--- src/rtl/logic_sweep_ctrl.sv ---
// Self-test sequencer for the two-input basic-gate unit: applies 00,01,10,11,
// waits SETTLE_CYCLES, checks {x,y,z,w,v} against the golden truth table.
module logic_sweep_ctrl #(
  parameter int unsigned SETTLE_CYCLES = 2,
  parameter int unsigned CNT_W         = 4
) (
  input  logic       clk,
  input  logic       rst,
  input  logic       start,
  input  logic       abort,
  input  logic [4:0] res,
  output logic       a_o,
  output logic       b_o,
  output logic       busy,
  output logic       done,
  output logic       pass,
  output logic [3:0] fail_mask,
  output logic [2:0] err_cnt,
  output logic [4:0] last_res
);

  typedef enum logic [1:0] {
    S_IDLE,
    S_APPLY,
    S_CHECK,
    S_DONE
  } state_t;

  state_t           state_q, state_d;
  logic [1:0]       vec_q, vec_d;
  logic [CNT_W-1:0] cnt_q, cnt_d;
  logic [3:0]       fail_mask_q, fail_mask_d;
  logic [2:0]       err_cnt_q, err_cnt_d;
  logic             pass_q, pass_d;
  logic [4:0]       last_res_q, last_res_d;
  logic [4:0]       golden;

  always_comb begin
    golden = 5'b00011;
    case (vec_q)
      2'd0: golden = 5'b00011;
      2'd1: golden = 5'b01110;
      2'd2: golden = 5'b01110;
      2'd3: golden = 5'b11000;
      default: golden = 5'b00011;
    endcase
  end

  always_comb begin
    state_d     = state_q;
    vec_d       = vec_q;
    cnt_d       = cnt_q;
    fail_mask_d = fail_mask_q;
    err_cnt_d   = err_cnt_q;
    pass_d      = pass_q;
    last_res_d  = last_res_q;
    case (state_q)
      S_IDLE: begin
        if (start && !abort) begin
          state_d     = S_APPLY;
          vec_d       = '0;
          cnt_d       = '0;
          fail_mask_d = '0;
          err_cnt_d   = '0;
          pass_d      = 1'b0;
        end
      end
      S_APPLY: begin
        if (abort) begin
          state_d = S_IDLE;
          cnt_d   = '0;
          pass_d  = 1'b0;
        end else if (cnt_q == CNT_W'(SETTLE_CYCLES - 1)) begin
          state_d = S_CHECK;
          cnt_d   = '0;
        end else begin
          cnt_d = cnt_q + 1'b1;
        end
      end
      S_CHECK: begin
        if (abort) begin
          state_d = S_IDLE;
          pass_d  = 1'b0;
        end else begin
          last_res_d = res;
          if (res != golden) begin
            fail_mask_d[vec_q] = 1'b1;
            err_cnt_d          = err_cnt_q + 3'd1;
          end
          // pass is resolved on entry to DONE so it is valid alongside the done pulse
          if (vec_q == 2'd3) begin
            state_d = S_DONE;
            pass_d  = (err_cnt_d == 3'd0);
          end else begin
            vec_d   = vec_q + 2'd1;
            state_d = S_APPLY;
          end
        end
      end
      S_DONE: begin
        state_d = S_IDLE;
      end
      default: state_d = S_IDLE;
    endcase
  end

  always_ff @(posedge clk) begin
    if (rst) begin
      state_q     <= S_IDLE;
      vec_q       <= '0;
      cnt_q       <= '0;
      fail_mask_q <= '0;
      err_cnt_q   <= '0;
      pass_q      <= 1'b0;
      last_res_q  <= '0;
    end else begin
      state_q     <= state_d;
      vec_q       <= vec_d;
      cnt_q       <= cnt_d;
      fail_mask_q <= fail_mask_d;
      err_cnt_q   <= err_cnt_d;
      pass_q      <= pass_d;
      last_res_q  <= last_res_d;
    end
  end

  assign busy       = (state_q == S_APPLY) || (state_q == S_CHECK);
  assign done       = (state_q == S_DONE);
  assign a_o        = busy & vec_q[1];
  assign b_o        = busy & vec_q[0];
  assign pass       = pass_q;
  assign fail_mask  = fail_mask_q;
  assign err_cnt    = err_cnt_q;
  assign last_res   = last_res_q;

endmodule

--- config.mk ---
export PLATFORM = ihp-sg13g2
export DESIGN_NAME = logic_sweep_ctrl
export DESIGN_NICKNAME = d
export VERILOG_FILES = /design/src/rtl/logic_sweep_ctrl.sv
export SDC_FILE = /design/constraint.sdc
export NUM_CORES = 1
export LEC_CHECK = 0
export ABC_CLOCK_PERIOD_IN_PS = 1100
export BUFFER_PORTS_ARGS = -buffer_cell sg13g2_buf_2
export CAP_MARGIN = 20
export CELL_PAD_IN_SITES_DETAIL_PLACEMENT = 1
export CELL_PAD_IN_SITES_GLOBAL_PLACEMENT = 1
export CORE_MARGIN = 22
export CORE_UTILIZATION = 39
export CTS_CLUSTER_DIAMETER = 100
export DETAILED_ROUTE_END_ITERATION = 12
export PLACE_DENSITY = 0.82
export SETUP_SLACK_MARGIN = 0.2
export SYNTH_ARGS = -nofsm -noshare
export SYNTH_HDL_FRONTEND = slang
export SYNTH_SLANG_ARGS = --single-unit
--- constraint.sdc ---
create_clock -name clk -period 1.1 [get_ports clk]
set_input_delay 0.055 -clock clk [delete_from_list [all_inputs] [get_ports clk]]
set_output_delay 0.055 -clock clk [all_outputs]
set_load 0.01 [all_outputs]
# --- Word-level counts from Yosys, hierarchy flattened ---
# Cells that the tools add are included.
# W data, S select, Z words.
op_classes:
  addsub: 3
  n_lt_le_gt_ge: 2
  n_eq_ne: 15
  n_mux: 31
  bitwise_logic: 4
  reduce_logical: 18
ops:
  columns: ["operator", "count"]
  rows:
  - ["$mux W4", 5]
  - ["$mux W2", 8]
  - ["$pmux W4 S2", 2]
  - ["$mux W3", 5]
  - ["$pmux W5 S3", 1]
  - ["$reduce_and A4 Y1", 3]
  - ["$ne A2 B2 Y1 const B", 5]
  - ["$eq A2 B2 Y1 const B", 4]
  - ["$pmux W2 S4", 1]
  - ["$ne A3 B3 Y1 const B", 2]
  - ["$pmux W3 S2", 1]
  - ["$reduce_and A2 Y1", 3]
  - ["$mux W1", 5]
  - ["$ne A5 B5 Y1", 1]
  - ["$add A4 B1 Y4 const B", 1]
  - ["$eq A2 B1 Y1 const B", 2]
  - ["$eq A4 B1 Y1 const B", 1]
  - ["$logic_not A2 Y1", 2]
  - ["$or A4 B4 Y4", 1]
  - ["$pmux W2 S2", 1]
  - ["$reduce_bool A2 Y1", 2]
  - ["$add A3 B1 Y3 const B", 1]
  - ["$logic_not A3 Y1", 1]
  - ["$lt A2 B3 Y1 const B", 1]
  - ["12 further kinds", 14]
totals:
  regBits: 21
  input_bits: 9
  output_inout_bits: 17
  word_cells: 80

# --- Depth between registers and ports, before layout ---
# Gate-level depths: netlist (run 1).
logic_depth:
  depth_word: 11
  depth_mapped: 7
  depth_no_buf: 6

# --- Worst setup path after synthesis (run 1) ---
# OpenSTA, ideal clock, no wires.
synth_path:
  kind: "reg2reg"
  from: "register vec_q[1]"
  to: "register err_cnt_q[1] (netlist: err_cnt[1])"
  setup_time_ns: 0.138
  arrival_time_ns: 0.998
  required_time_ns: 0.962
  slack_ns: -0.036
  stages_incl_launch_ff: 8
  n_path_buf: 1
  synth_period_minus_slack_ns: 1.136
  path_cell_list: "dfrbpq_1 buf_16 nand2b_1 o21ai_1 a221oi_1 o21ai_1 nand2b_1 a221oi_1"
synth_between:
  elab_chain_cells: 9
  elab_cells_between_ends: 12
  cone_classes: "eq/ne: 4; mux: 6; reduce/logical: 2"
synth_lines:
  columns: ["item", "line_no", "text"]
  rows:
  - ["start: declaration", "30", "logic [1:0] vec_q, vec_d;"]
  - ["start signal: assignment", "118", "vec_q <= vec_d;"]
  - ["$eq A2 B2 Y1 / $eq A2 B1 Y1 (equally long branches)", "40", "case (vec_q)"]
  - ["$reduce_or A2 Y1 (no line)", null, null]
  - ["$pmux W5 S3 (*)", "40", null]
  - ["$ne A5 B5 Y1 (*)", "86", "if (res != golden) begin"]
  - ["$mux W3 (*)", "86", null]
  - ["$mux W3 (*)", "81", "if (abort) begin"]
  - ["$mux W3 (*)", "57", "case (state_q)"]
  - ["$mux W3 (*)", "81", null]
  - ["$pmux W3 S2 (*)", "57", null]
  - ["end signal: assignment", "121", "err_cnt_q <= err_cnt_d;"]
  - ["end: declaration", "33", "logic [2:0] err_cnt_q, err_cnt_d;"]
# Mark *: on every way between the ends. The rest lies on a longest branch, timed or not. The select of a mux whose other input is x is not followed.
# A chain may end at the register's enable or synchronous reset.

# --- Worst setup path in the final report (run 1) ---
layout_path:
  from: "register vec_q[1]"
  to: "register err_cnt_q[0] (netlist: err_cnt[0])"
# The elaborated chain is that of the path after synthesis.

==> results.cfg, run 1 <==
[die]
row_count = 19
io_pins = 26
die_h_um = 119
coreArea_mm2 = 0.00538
die_w_um = 119
start_util_pct = 41.2
nWellTaps = 0
die_area_mm2 = 0.0143

[cells_and_area]
diodes = 0
mostFrequentLayoutCells = 29 x buf_2, 21 x tiehi, 21 x buf_1
final_cells = 228
design_area_mm2 = 0.00303
final_common_cell = buf_2
drive_gt1_share_pct = 31.1
synthToLayoutAreaGrowth_pct = 36.7
final_nets = 236

[placement]
place_area_mm2 = 0.00261
port_buffers = 25
place_congestion = 0.489
hpwl_um = 3890
placed_cells = 203

[route]
wl_metal3_um = 2290
route.detailed.drc = 0
wl_metal4_um = 51
num_vias = 1263
vias_per_cell = 5.54
ant_nets = 0
wirelength_um = 5720
wl_per_cell_um = 25.1
drt_first_pass_iters = 4
drt-metal2-wl_um = 3380
dr.first_iter.drc_count = 64

[logic_synthesis]
yosys_register_bits = 21
synth.avg_cell_area_um2 = 14.9
ys_warn_count = 1
seq_area_frac_synth_pct = 46.4
synthCells = 149
yosys.area_share.simple_pct = 30.7
yosys-mux-area-fraction_pct = 1.64
synth_xor_area_share_pct = 1.31
syn_area_mm2 = 0.00222
ys_types = 22
synth_compound_area_share_pct = 13.8
synth_comb_area_leader = simple AND/OR/NAND/NOR gates

[power_and_ir_drop]
switchingPower_mw = 0.275
p_seq_share_pct = 67.1
internal_power_mw = 1.29
power.density_mw_per_mm2 = 516
pwr-share-comb_pct = 9.7
switching_share_pct = 17.6
power_leakage_nw = 137
vdd_drop_max_v = 0.00357
pwr-share-clk_pct = 23.2

[clock_tree]
cts.sinks = 21
insertion_delay_ns = 0.19
ctsHoldBuffers = 0
path_clk_slew_ns = 0.05
numCtsBuffers = 5
cts_tree = built
clockRootBuffer = buf_4
cts_buffer_depth = 2
htree_levels = 2

[run]
max_cap_viol_count = 0

[global_routing]
grt_pass1_wl_um = 7960
overflow = 0
grt_max_degree = 9
grt_antenna_before_repair = 0
grt_usage_pct = 5.18
grt_pass1_vias = 1283

[worst_setup_path]
required_ns = 1.15
reg2reg_depth = 6
crit_path_start_kind = flop
crit_type = reg2reg
end_kind = flop
crit_start = vec_q[1]
timing.rr.start = vec_q[1]
arrival_ns = 1.24
reg2reg_setup_slack_ns = -0.09
endpoint = err_cnt[0]
rr_endpoint = err_cnt[0]
cp_max_fo = 6

[sta]
timing.final.crit_share_pct = 108
drv_fanout = 0
finalHoldViolations = 0
fin_hold_ws_ns = 0.0389
worst_slew_pin_slew_ns = 0.214
tns_ns = -0.342
rsz0062_at_grt = yes
setup_viol = 8
fmax_mhz = 843
post-route-min-period_ns = 1.19
slew_violations = 0
fin_ws_ns = -0.0865
finClkSkew_ns = 0.00554
max_slew_margin_pct = 91.4

[status]
violations = setup timing
status = finished, violations left

[worst_hold_path]
hold_path_class = in2reg
hold_depth = 2
sequential cells by signal (all words and copies together), names as in the netlist:
name and count:
state_q 2, cnt_q 4, last_res 5, vec_q 2
fail_mask 4, pass 1, err_cnt 3
what timing repair did:
| item | in CTS | in global routing |
|---|---|---|
| setup endpoints to repair | 23 | 20 |
| resized for setup | 22 | 15 |
| setup buffers | 11 | 6 |
| pin swaps | 7 | 8 |
metal layers:
layer,global-route usage (%),share of wire (%)
Metal2,13.3,59
Metal3,8.09,40
Metal4,0,0.89
Metal5,0,0
cell usage after synthesis:
cell | n | area, um2
dfrbpq_1 | 21 | 1030
nand2_1 | 20 | 145
nand3b_1 | 3 | 38.1
nand3_1 | 4 | 36.3
nand2b_1 | 8 | 72.6
a21oi_1 | 21 | 191
inv_1 | 4 | 21.8
nor4_1 | 1 | 10.9
o21ai_1 | 8 | 72.6
or2_1 | 3 | 27.2
nor3_1 | 6 | 54.4
buf_1 | 2 | 14.5
a221oi_1 | 3 | 43.5
buf_8 | 2 | 47.2
nor2_1 | 25 | 181
tiehi | 1 | 7.26
buf_16 | 1 | 45.4
and2_1 | 6 | 54.4
mux2_1 | 2 | 36.3
or3_2 | 1 | 14.5
xnor2_1 | 2 | 29.0
nor2b_1 | 5 | 45.4
worst min-delay path by stage:
stage | startpoint | to | slack (ns)
2_1_floorplan | rst | err_cnt[0] | 0.11
3_3_place_gp | rst | cnt_q[1] | 0.22
3_5_place_dp | rst | cnt_q[1] | 0.23
4_1_cts | rst | cnt_q[1] | 0.03
5_1_grt | rst | cnt_q[1] | 0.03
6_report | rst | cnt_q[1] | 0.04
final cells by class:
cell class,instances,area (um2)
Fill cell,400,2350
Multi-Input combinational cell,118,1170
Sequential cell,21,1040
Timing Repair Buffer,56,557
Tie cell,21,152
Clock buffer,5,72.6
Inverter,4,23.6
Clock inverter,3,16.3
worst max-delay path: stages, from the launching register on:
cell and delay (ns):
dfrbpq_2 0.22, nand2b_1 0.10, o21ai_1 0.10, a221oi_1 0.11
buf_2 0.12, or3_2 0.25, a221oi_1 0.15
cells by family after synthesis:
family	Yosys count
XOR/XNOR	2
flip-flops	21
AO/OA/AOI/OAI	32
multiplexers	2
buffers and inverters	9
other	1
AND/OR/NAND/NOR	82
power by group through the flow:
stage	Clock [mW]	Sequential, mW	Combinational [mW]
2_1_floorplan	0	1.06	0.0582
3_3_place_gp	0	1.06	0.0957
3_5_place_dp	0	1.06	0.0992
4_1_cts	0.372	1.05	0.128
5_1_grt	0.400	1.05	0.164
6_report	0.363	1.05	0.151
metrics by stage:
stage | utilization [%] | setup slack (ns) | total power, mW
final | 56.4 | -0.0865 | 1.56
after detailed placement | 48.6 | -0.0321 | 1.16
after CTS | 54.0 | -0.0249 | 1.55
after global routing | 56.4 | -0.187 | 1.61
after global placement | 48.6 | 0.0372 | 1.16
after floorplan | - | 0.0119 | 1.12
(Power assumes the default switching activity.)
==> inputs of run 2 (changes only) <==
ABC_CLOCK_PERIOD_IN_PS = 1500   (was 1100)
CORE_UTILIZATION = 45   (was 39)
PLACE_DENSITY = 0.89   (was 0.82)
SKIP_LAST_GASP = 1   (was not set)
clock period = 1.5 ns   (was 1.1 ns; I/O delays follow)
==> results.cfg, run 2 (synthesis results as in run 1) <==
[global_routing]
grt_max_degree = 9
grt_antenna_before_repair = 0
grt_pass1_vias = 1211
overflow = 0
grt_usage_pct = 5.42
grt_pass1_wl_um = 7550

[power_and_ir_drop]
pwr-share-clk_pct = 24.0
switchingPower_mw = 0.184
internal_power_mw = 0.918
p_seq_share_pct = 69.4
power.density_mw_per_mm2 = 419
vdd_drop_max_v = 0.00299
power_leakage_nw = 120
switching_share_pct = 16.7
pwr-share-comb_pct = 6.6

[die]
io_pins = 26
start_util_pct = 46.5
die_area_mm2 = 0.0130
row_count = 18
die_w_um = 114
die_h_um = 114
coreArea_mm2 = 0.00477
nWellTaps = 0

[sta]
drv_fanout = 0
worst_slew_pin_slew_ns = 0.244
setup_viol = 0
finalHoldViolations = 0
post-route-min-period_ns = 1.22
slew_violations = 0
timing.final.crit_share_pct = 81.2
rsz0062_at_grt = no
fin_ws_ns = 0.283
tns_ns = 0
max_slew_margin_pct = 90.3
finClkSkew_ns = 0.00393
fmax_mhz = 821

[cells_and_area]
drive_gt1_share_pct = 15.6
largest_register_ffs = 5
final_nets = 213
mostFrequentLayoutCells = 25 x buf_2, 24 x nor2_1, 21 x a21oi_1, 21 x dfrbpq_1, 21 x tiehi
diodes = 0
final_cells = 205
final_common_cell = buf_2
synthToLayoutAreaGrowth_pct = 18.7

[worst_setup_path]
cp_max_fo = 6
arrival_ns = 1.29
reg2reg_setup_slack_ns = 0.28
rr_endpoint = err_cnt[2]
endpoint = err_cnt[2]
timing.rr.start = vec_q[1]
crit_path_start_kind = flop
end_kind = flop
crit_start = vec_q[1]
reg2reg_depth = 7
crit_type = reg2reg
required_ns = 1.57

[worst_hold_path]
hold_path_class = in2reg
hold_depth = 2

[route]
vias_per_cell = 5.58
dr.first_iter.drc_count = 62
route.detailed.drc = 0
drt-metal2-wl_um = 2660
wl_per_cell_um = 23.2
wirelength_um = 4750
num_vias = 1144
wl_metal4_um = 91
ant_nets = 0
drt_first_pass_iters = 4
wl_metal3_um = 1990

[clock_tree]
path_clk_slew_ns = 0.05
insertion_delay_ns = 0.19
cts_buffer_depth = 2
cts_tree = built
ctsHoldBuffers = 0
numCtsBuffers = 5
cts.sinks = 21
htree_levels = 2
clockRootBuffer = buf_4

[status]
status = finished clean

[placement]
hpwl_um = 3830
place_congestion = 0.506
placed_cells = 196
place_ws_ns = 0.193
port_buffers = 25

[run]
max_cap_viol_count = 0
run 2: cell types whose count changed in the layout (fill, tap and decap cells not counted), sizes merged:
cell | before | now
buf | 61 | 38
run 2: power groups by stage:
stage	Sequential (mW)	Combinational (mW)	Clock (mW)
floorplan	0.777	0.0418	0
global placement	0.776	0.0677	0
detailed placement	0.776	0.0708	0
CTS	0.766	0.0720	0.270
global route	0.765	0.0806	0.296
finish	0.766	0.0729	0.264
run 2: what timing repair did:
item	in CTS	in global routing
setup endpoints to repair	1	11
gates resized for setup	0	1
setup buffers	1	0
pin swaps	1	0
run 2: worst min-delay path by stage:
stage                             from      endpoint
after floorplan                    rst    err_cnt[0]
after global placement          res[2]   last_res[2]
after detailed placement  fail_mask[0]  fail_mask[0]
after CTS                       res[3]   last_res[3]
after global routing               rst      cnt_q[1]
final                              rst    err_cnt[2]
run 2: layout make-up:
type | instances | area, um2
fill | 357 | 2140
timing repair buffer | 33 | 285
multi-input combinational | 118 | 1060
sequential | 21 | 1030
clock buffer | 5 | 72.6
clock inverter | 3 | 16.3
tie | 21 | 152
inverter | 4 | 21.8
run 2: metal layers:
metal	GRT usage [%]	up-vias	share of wire, %
Metal4	0	0	1.9
Metal1	-	610	-
Metal3	8.09	19	42
Metal5	0	-	0
Metal2	14.4	515	56
run 2: critical path, cell delays in order, from the launching register on:
cell and delay, ns:
dfrbpq_1 0.25, nand2b_1 0.10, o21ai_1 0.07, a221oi_1 0.24
buf_1 0.15, o21ai_1 0.09, mux2_1 0.14, a21oi_1 0.06
run 2: per-stage QoR:
step           power, mW  hold slack, ns  instance area, um2  util (%)
2_1_floorplan      0.819           0.131                2360         -
3_3_place_gp       0.843           0.263                2530      53.1
3_5_place_dp       0.847           0.279                2530      53.1
4_1_cts             1.11          0.0763                2630      55.1
5_1_grt             1.14          0.0664                2630      55.2
6_report            1.10          0.0734                2630      55.2
